==> src/rtl/kgp_ctrl_pkg.sv <==
// Shared encodings for the KGP-RISC multi-cycle controller: states, opcode and
// function-code classes, and write-back source selects.
package kgp_ctrl_pkg;

    typedef enum logic [2:0] {
        S_IDLE   = 3'd0,
        S_FETCH  = 3'd1,
        S_DECODE = 3'd2,
        S_EXEC   = 3'd3,
        S_MEM    = 3'd4,
        S_WB     = 3'd5,
        S_HALT   = 3'd6,
        S_ERR    = 3'd7
    } state_t;

    localparam logic [2:0] OP_ALU  = 3'd0;
    localparam logic [2:0] OP_ALUI = 3'd1;
    localparam logic [2:0] OP_MEM  = 3'd2;
    localparam logic [2:0] OP_BR   = 3'd3;
    localparam logic [2:0] OP_HALT = 3'd7;

    localparam logic [3:0] FC_LW = 4'd0;
    localparam logic [3:0] FC_SW = 4'd1;
    localparam logic [3:0] FC_BL = 4'd9;

    localparam logic [1:0] WB_ALU = 2'd0;
    localparam logic [1:0] WB_MEM = 2'd1;
    localparam logic [1:0] WB_RA  = 2'd2;

    // HALT is classified separately; this only answers whether EXEC may follow.
    function automatic logic op_legal(input logic [2:0] op, input logic [3:0] fc);
        logic ok;
        ok = 1'b0;
        case (op)
            OP_ALU, OP_ALUI, OP_BR: ok = 1'b1;
            OP_MEM:                 ok = (fc == FC_LW) || (fc == FC_SW);
            default:                ok = 1'b0;
        endcase
        return ok;
    endfunction

endpackage

==> src/rtl/kgp_mem_wait_timer.sv <==
// Memory-stall watchdog: counts cycles spent waiting on mem_ready in an access
// state and flags the final permitted cycle when ready still has not arrived.
module kgp_mem_wait_timer #(
    parameter int unsigned MEM_TIMEOUT = 16
) (
    input  logic clk,
    input  logic rst,
    input  logic clear,
    input  logic active,
    input  logic ready,
    output logic timeout
);

    localparam int unsigned CW = (MEM_TIMEOUT > 1) ? $clog2(MEM_TIMEOUT) : 1;
    localparam logic [CW-1:0] LAST = CW'((MEM_TIMEOUT == 0) ? 0 : MEM_TIMEOUT - 1);

    logic [CW-1:0] count;

    always_ff @(posedge clk or posedge rst) begin
        if (rst) begin
            count <= '0;
        end else if (clear) begin
            count <= '0;
        end else if (active && !ready) begin
            count <= count + 1'b1;
        end
    end

    // Ready in the last cycle wins: timeout only fires while ready is low.
    assign timeout = (MEM_TIMEOUT != 0) && active && !ready && (count == LAST);

endmodule

==> src/rtl/kgp_mc_ctrl.sv <==
// Multi-cycle control FSM for the KGP-RISC core: sequences fetch, decode,
// execute, memory and write-back over one shared memory port.
module kgp_mc_ctrl
    import kgp_ctrl_pkg::*;
#(
    parameter int unsigned MEM_TIMEOUT = 16,
    parameter int unsigned CNT_W       = 32
) (
    input  logic             clk,
    input  logic             rst,
    input  logic             start,
    input  logic [2:0]       opcode,
    input  logic [3:0]       fcode,
    input  logic             cond_true,
    input  logic             mem_ready,
    output logic             mem_req,
    output logic             mem_we,
    output logic             mem_addr_sel,
    output logic             ir_we,
    output logic             mdr_we,
    output logic             alu_en,
    output logic             pc_we,
    output logic             pc_sel,
    output logic             wb_en,
    output logic [1:0]       wb_sel,
    output logic [2:0]       state,
    output logic             halted,
    output logic             err,
    output logic [CNT_W-1:0] retired
);

    state_t cur, nxt;
    logic   timeout;
    logic   wait_active;
    logic   wait_clear;
    logic   is_lw;
    logic   is_bl;

    assign is_lw = (opcode == OP_MEM) && (fcode == FC_LW);
    assign is_bl = (opcode == OP_BR) && (fcode == FC_BL);

    assign wait_active = (cur == S_FETCH) || (cur == S_MEM);
    assign wait_clear  = ((nxt == S_FETCH) || (nxt == S_MEM)) && (nxt != cur);

    kgp_mem_wait_timer #(
        .MEM_TIMEOUT(MEM_TIMEOUT)
    ) u_wait (
        .clk    (clk),
        .rst    (rst),
        .clear  (wait_clear),
        .active (wait_active),
        .ready  (mem_ready),
        .timeout(timeout)
    );

    always_ff @(posedge clk or posedge rst) begin
        if (rst) begin
            cur <= S_IDLE;
        end else begin
            cur <= nxt;
        end
    end

    always_comb begin
        nxt          = cur;
        mem_req      = 1'b0;
        mem_we       = 1'b0;
        mem_addr_sel = 1'b0;
        ir_we        = 1'b0;
        mdr_we       = 1'b0;
        alu_en       = 1'b0;
        pc_we        = 1'b0;
        pc_sel       = 1'b0;
        wb_en        = 1'b0;
        wb_sel       = WB_ALU;
        halted       = 1'b0;
        err          = 1'b0;
        case (cur)
            S_IDLE: begin
                if (start) nxt = S_FETCH;
            end
            S_FETCH: begin
                mem_req = 1'b1;
                ir_we   = mem_ready;
                if (mem_ready)    nxt = S_DECODE;
                else if (timeout) nxt = S_ERR;
            end
            S_DECODE: begin
                if (opcode == OP_HALT)           nxt = S_HALT;
                else if (!op_legal(opcode, fcode)) nxt = S_ERR;
                else                             nxt = S_EXEC;
            end
            S_EXEC: begin
                alu_en = 1'b1;
                pc_we  = 1'b1;
                if (opcode == OP_BR) pc_sel = is_bl | cond_true;
                if (opcode == OP_MEM)
                    nxt = S_MEM;
                else if ((opcode == OP_ALU) || (opcode == OP_ALUI) || is_bl)
                    nxt = S_WB;
                else
                    nxt = S_FETCH;
            end
            S_MEM: begin
                mem_req      = 1'b1;
                mem_addr_sel = 1'b1;
                mem_we       = (fcode == FC_SW);
                mdr_we       = mem_ready && is_lw;
                if (mem_ready)    nxt = is_lw ? S_WB : S_FETCH;
                else if (timeout) nxt = S_ERR;
            end
            S_WB: begin
                wb_en  = 1'b1;
                wb_sel = is_lw ? WB_MEM : (is_bl ? WB_RA : WB_ALU);
                nxt    = S_FETCH;
            end
            S_HALT: halted = 1'b1;
            S_ERR:  err    = 1'b1;
        endcase
    end

    assign state = cur;

    // An instruction retires whenever control returns to FETCH from its last phase.
    always_ff @(posedge clk or posedge rst) begin
        if (rst) begin
            retired <= '0;
        end else if ((nxt == S_FETCH) &&
                     ((cur == S_EXEC) || (cur == S_MEM) || (cur == S_WB))) begin
            retired <= retired + 1'b1;
        end
    end

endmodule

==> config.mk <==
export PLATFORM = asap7
export DESIGN_NAME = kgp_mc_ctrl
export DESIGN_NICKNAME = d
export VERILOG_FILES = /design/src/rtl/kgp_ctrl_pkg.sv /design/src/rtl/kgp_mem_wait_timer.sv /design/src/rtl/kgp_mc_ctrl.sv
export SDC_FILE = /design/constraint.sdc
export NUM_CORES = 1
export LEC_CHECK = 0
export BUFFER_PORTS_ARGS = -buffer_cell BUFx2_ASAP7_75t_R
export CAP_MARGIN = 5
export CORE_MARGIN = 0.5
export CORE_UTILIZATION = 50
export CORNER = WC
export CTS_CLUSTER_DIAMETER = 15
export DETAILED_ROUTE_END_ITERATION = 16
export HOLD_SLACK_MARGIN = 12.0
export PLACE_DENSITY = 0.75
export REMOVE_ABC_BUFFERS = 1
export SYNTH_ARGS = -nofsm -noshare
export SYNTH_HDL_FRONTEND = slang
export SYNTH_HIERARCHICAL = 1
export SYNTH_MINIMUM_KEEP_SIZE = 0
export SYNTH_SLANG_ARGS = --single-unit
==> constraint.sdc <==
# times in ps, capacitances in fF
create_clock -name clk -period 1529 [get_ports clk]
set_clock_uncertainty 15 [all_clocks]
set_input_delay 229.35 -clock clk [delete_from_list [all_inputs] [get_ports clk]]
set_output_delay 229.35 -clock clk [all_outputs]
set_load 2 [all_outputs]
# == After elaboration in Yosys (flattened, before gate mapping) ==
# Index checks and enable logic that the tools add are counted.
# classes
muxes,29
bitwise,1
magnitude_cmp,0
reduce_logical,21
n_eq_ne,17
div_mod_pow,0
n_shift,0
multipliers,0
add_sub_neg,2
# ops
op,count
"adder 32 x 1 -> 32 bit, second input constant",1
two-way mux 3 bit,9
"== test 3 bit, second input constant",6
one-hot mux 3 bit (6 select lines),1
two-way mux 1 bit,13
"== test 3 x 2 -> 1 bit, second input constant",4
"== test 3 x 1 -> 1 bit, second input constant",3
"== test 4 bit, second input constant",2
two-way mux 4 bit,2
logical AND 1 bit,7
logical OR 1 bit,7
logical NOT 3 bit,2
two-way mux 2 bit,3
"adder 4 x 1 -> 4 bit, second input constant",1
"== test 4 x 1 -> 1 bit, second input constant",1
logical NOT 4 bit,1
inequality test 3 bit,1
OR reduction 3 bit,1
one-hot mux 1 bit (2 select lines),1
nonzero test 2 bit,1
OR reduction 2 bit,1
logical NOT 1 bit,1
bitwise OR 1 bit,1
# word_totals
ram_bits,0
n_memories,0
rom_bits,0
register_bits,39
out_inout_bits,48
latch_bits,0

# == Longest topological paths before layout ==
# logic_depth
depth_word,12
mapped_depth,16

# == Modules after synthesis ==
# The synthesis kept the hierarchy.
# by_module_without_submodules
mod,cells_each,area_each_um2,n_inst
kgp_mc_ctrl,226,31.697,1
kgp_mem_wait_timer,20,2.901,1

# == Worst setup path before layout ==
# No wires, ideal clock.
# synth_path
path_type,register to register
startpoint,"register cur[0], in the netlist state[0]"
endpoint,register retired[19]
t_arrival_ps,717.0
n_path_buf,3
setup_time_ps,34.3
required_ps,1479.7
slack_ps,762.7
synth_period_minus_slack_ps,766.3
stages_incl_launch_ff,15
path_cell_list,DFFASRHQNx1 BUFx6f XOR2x2 AND2x2 INVx2 OR5x1 NOR2x1 OR2x2 OR3x1 AO33x2 BUFx2 OAI21x1 BUFx2 OR5x1 XNOR2x2
# synth_via
elab_chain_len,9
# synth_lines
element,line_no,text
from (decl),kgp_mc_ctrl.sv:32,"state_t cur, nxt;"
from (signal assigned),kgp_mc_ctrl.sv:60,cur <= nxt;
== test 3 x 1 -> 1 bit / == test 3 bit (equally long branches),kgp_mc_ctrl.sv:42,assign wait_active = (cur == S_FETCH) || (cur == S_MEM);
logical OR 1 bit (*),kgp_mc_ctrl.sv:42,
logical AND 1 bit (*) (2 in a row),kgp_mem_wait_timer.sv:30,assign timeout = (MEM_TIMEOUT != 0) && active && !ready && (count == LAST);
named net timeout,kgp_mc_ctrl.sv:33,logic timeout;
two-way mux 3 bit (*),"kgp_mc_ctrl.sv:86, kgp_mc_ctrl.sv:110",
two-way mux 3 bit (on tied branches),"kgp_mc_ctrl.sv:109, kgp_mc_ctrl.sv:85",
one-hot mux 3 bit (6 select lines) (*),kgp_mc_ctrl.sv:78,case (cur)
== test 3 x 1 -> 1 bit (*),kgp_mc_ctrl.sv:128,end else if ((nxt == S_FETCH) &&
logical AND 1 bit (*),kgp_mc_ctrl.sv:128,
to (signal assigned),kgp_mc_ctrl.sv:130,retired <= retired + 1'b1;
to (decl),kgp_mc_ctrl.sv:29,output logic [CNT_W-1:0] retired
# Mark *: on every way through the listed nets, which the timed path passes. The rest lies on a longest branch.
# A chain may end at the register's enable or synchronous reset.

# == Worst setup path after layout ==
# Same ends and word-level chain as after synthesis.

==> results.py <==
metrics = {
    "hold_path": {
        "holdPathEnd": "u_wait/count[3]",
        "min_path_cells": 1,
        "hold_path_class": "reg2reg",
        "hold_path_startpoint": "u_wait/count[3]",
    },
    "logic_synthesis": {
        "synth_xor_area_frac": 0.151,
        "synth_cell_types": 31,
        "synthesis.area_um2": 34.6,
        "synth.avg_cell_area_um2": 0.141,
        "synthAdderAreaFrac": 0,
        "seq_area_frac_synth": 0.427,
        "ys_ff_latch": 39,
        "synth_area_leaders": "DFFASRHQNx1 43%, XNOR2x2 11%, OR4x1 7.1%",
        "synth_warnings": 33,
        "synth_comb_area_leader": "simple AND/OR/NAND/NOR gates",
        "synthSimpleGateAreaFrac": 0.269,
        "syn_inst": 246,
        "synth.top_cell.area_share": 0.427,
        "synth.largest_area_cell": "DFFASRHQNx1",
        "synth_compound_area_frac": 0.0573,
    },
    "clock_tree": {
        "clkLatencyLatePin_ps": 83,
        "cts_sinks": 39,
        "postCtsResizedCells": 0,
        "clkTransAtPathRegs_ps": 52,
        "cts_setup_buffers": 0,
        "ctsHoldBuffers": 0,
        "clk_path_buf_depth": 2,
        "cts_buffers": 5,
        "cts_tree": "built",
        "htreeDepth": 2,
        "cts-root-buf": "BUFx2",
    },
    "setup_path": {
        "critPathMaxStageDelay_ps": 162,
        "reg2reg_setup_slack_ps": 695,
        "path_buf_inv": 2,
        "crit_path_end_kind": "register",
        "cp_top_family": "simple AND/OR/NAND/NOR gates",
        "arrival_ps": 872,
        "crit_top_cell": "OR5x1",
        "ff2ff_path_depth": 12,
        "crit-reg2reg-launch": "state[0]",
        "timing.rr.end": "retired[19]",
        "path_depth": 12,
        "slowest_stage": "DFFASRHQNx1",
        "criticalPathCategory": "reg2reg",
        "critical_path.max_fanout": 32,
        "startpoint_type": "register",
        "crit_path_cell_trace": "XOR2x2 > AND2x2 > INVx2 > OR5x1 > NOR2x1 > OR2x2 > OR3x1 > AO33x2 > OAI21x1 > BUFx2 > OR5x1 > XNOR2x2",
        "required_ps": 1567,
    },
    "layout": {
        "final_common_cell": "BUFx2",
        "fin_nets": 348,
        "fin_util": 0.632,
        "instances_no_fill": 397,
        "layout_common_cells": "66 x BUFx2, 42 x INVx1, 39 x DFFASRHQNx1, 39 x TIEHIx1, 25 x OR3x1",
        "syn2layout_area_growth_pct": 22.2,
        "fill_cells": 383,
        "multi_input_area_um2": 16.5,
        "register_area_um2": 14.8,
        "drive_gt1_frac": 0.335,
        "n_antenna_cell": 0,
    },
    "timing": {
        "finalCritPeriodShare": 0.545,
        "finalSetupTns_ps": 0,
        "rsz0062_at_grt": "false",
        "period_needed_ps": 834,
        "max_freq_mhz": 1200,
        "drv_slew": 0,
        "hold_viol": 0,
        "setup_viol": 0,
        "tightest_slew_ps": 231,
        "max_slew_margin": 0.279,
    },
    "pwr": {
        "internal_power_uw": 42.4,
        "power_density_mw_per_mm2": 1810,
        "swShare": 0.441,
        "ir_drop_uv": 544,
        "seqPwrFrac": 0.319,
        "clockPowerShare": 0.195,
        "leakage_uw": 0.462,
        "comb_power_share": 0.486,
        "power.switching_uw": 33.8,
    },
    "drt": {
        "dr_wl_m4_um": 47,
        "drc": 0,
        "vias_per_cell": 6.20,
        "dr_total_vias": 2462,
        "avgRoutedWirePerCell_um": 1.43,
        "wl_um": 568,
        "wl_m3_um": 276,
        "wl_m2_um": 220,
        "dr.pass1.iters": 3,
        "ant_nets": 0,
        "dr.first_iter.drc_count": 33,
    },
    "floorplanning": {
        "dieArea_um2": 86.8,
        "top_level_ports": 60,
        "num_rows": 30,
        "chipWidth_um": 9.32,
        "start_util": 0.517,
        "core-area_um2": 66.9,
        "die_h_um": 9.32,
    },
    "global_route": {
        "track_usage": 0.0819,
        "grt-ovfl-total": 0,
        "grt_max_degree": 36,
        "grt_pass1_wl_um": 946,
        "grt_pass1_vias": 2280,
    },
    "place": {
        "gp_congestion": 0.586,
        "dp_hpwl_um": 425,
        "port_buffers": 59,
        "dp.cells": 389,
    },
    "status": {
        "status": "completed",
    },
    "flow_run": {
        "maxCapViolCount": 0,
    },
}
-- power groups by stage --
| stage | clock [uW] | combinational [uW] | sequential [uW] |
|---|---|---|---|
| 2_1_floorplan | 0 | 29.0 | 24.4 |
| 3_3_place_gp | 0 | 37.1 | 25.0 |
| 4_1_cts | 15.1 | 37.4 | 24.5 |
| 6_report | 15.0 | 37.2 | 24.5 |
| 3_5_place_dp | 0 | 37.3 | 25.0 |
| 5_1_grt | 15.8 | 39.4 | 24.8 |
-- worst register-to-register path, stage by stage (launching register included) --
cell	delay [ps]
DFFASRHQNx1	162
XOR2x2	76
AND2x2	34
INVx2	17
OR5x1	95
NOR2x1	40
OR2x2	45
OR3x1	25
AO33x2	58
OAI21x1	23
BUFx2	80
OR5x1	93
XNOR2x2	46
-- registers in the layout, indices dropped and copies added, names as in the netlist --
name and flops:
state 3, u_wait/count 4, retired 32
-- final cells by class --
| class | count | area share |
|---|---|---|
| clock buffer | 7 | 0.0176 |
| clock inverter | 1 | 0.00759 |
| inverter | 45 | 0.0476 |
| multi-input combinational | 145 | 0.391 |
| sequential | 39 | 0.350 |
| tap | 60 | 0.0414 |
| tie | 39 | 0.0403 |
| timing repair buffer | 61 | 0.105 |
-- routing by layer --
layer,share of wire,up-vias,GRT usage
M3,0.49,135,0.153
M4,0.083,37,0.0197
M5,0.044,0,0.0362
M6,0,0,0
M2,0.39,1329,0.196
M7,0,-,0
M1,-,961,-
-- logic make-up (layout without fill, tap and decap cells) --
family | Yosys count | after routing
compound gates | 17 | 17
simple gates | 96 | 96
xor+xnor | 32 | 32
flops | 39 | 39
buf+inv | 60 | 114
other cells | 2 | 39
-- worst max path at each step --
stage / startpoint / slack (ps) / endpoint
floorplan: state[0] / 733 / retired[19]
global placement: mem_ready / 709 / retired[13]
detailed placement: mem_ready / 699 / retired[13]
CTS: state[0] / 699 / retired[22]
global route: state[0] / 667 / retired[19]
finish: state[0] / 695 / retired[19]
-- synthesized netlist by cell type --
master and n:
NOR2x1 5, AND2x2 7, OR4x2 1, AND2x4 1, OR2x2 2, INVx1 43, AND3x1 11, NAND2x1 5
OR3x1 25, AND5x1 2, BUFx3 3, XOR2x2 1, AO33x2 1, AOI21x1 5, XNOR2x1 7, OA211x2 2
OR5x1 11, NOR3x1 1, INVx2 2, AND4x1 1, BUFx2 11, DFFASRHQNx1 39, XNOR2x2 24, OA21x2 2
OAI21x1 4, TIEHIx1 2, OR4x1 24, AO21x1 1, AO32x1 1, BUFx6f 1, AO221x1 1
-- per-stage QoR --
stage	worst slack (ps)	area [um^2]	total power (uW)	hold slack [ps]
floorplan	733	35.0	53.4	78.3
finish	695	42.3	76.7	82.0
CTS	699	42.3	77.0	83.1
detailed placement	699	41.2	62.3	84.8
global route	667	42.3	80.0	85.0
global placement	709	41.2	62.1	82.2
Note: power is estimated with default switching activity, not from simulation.
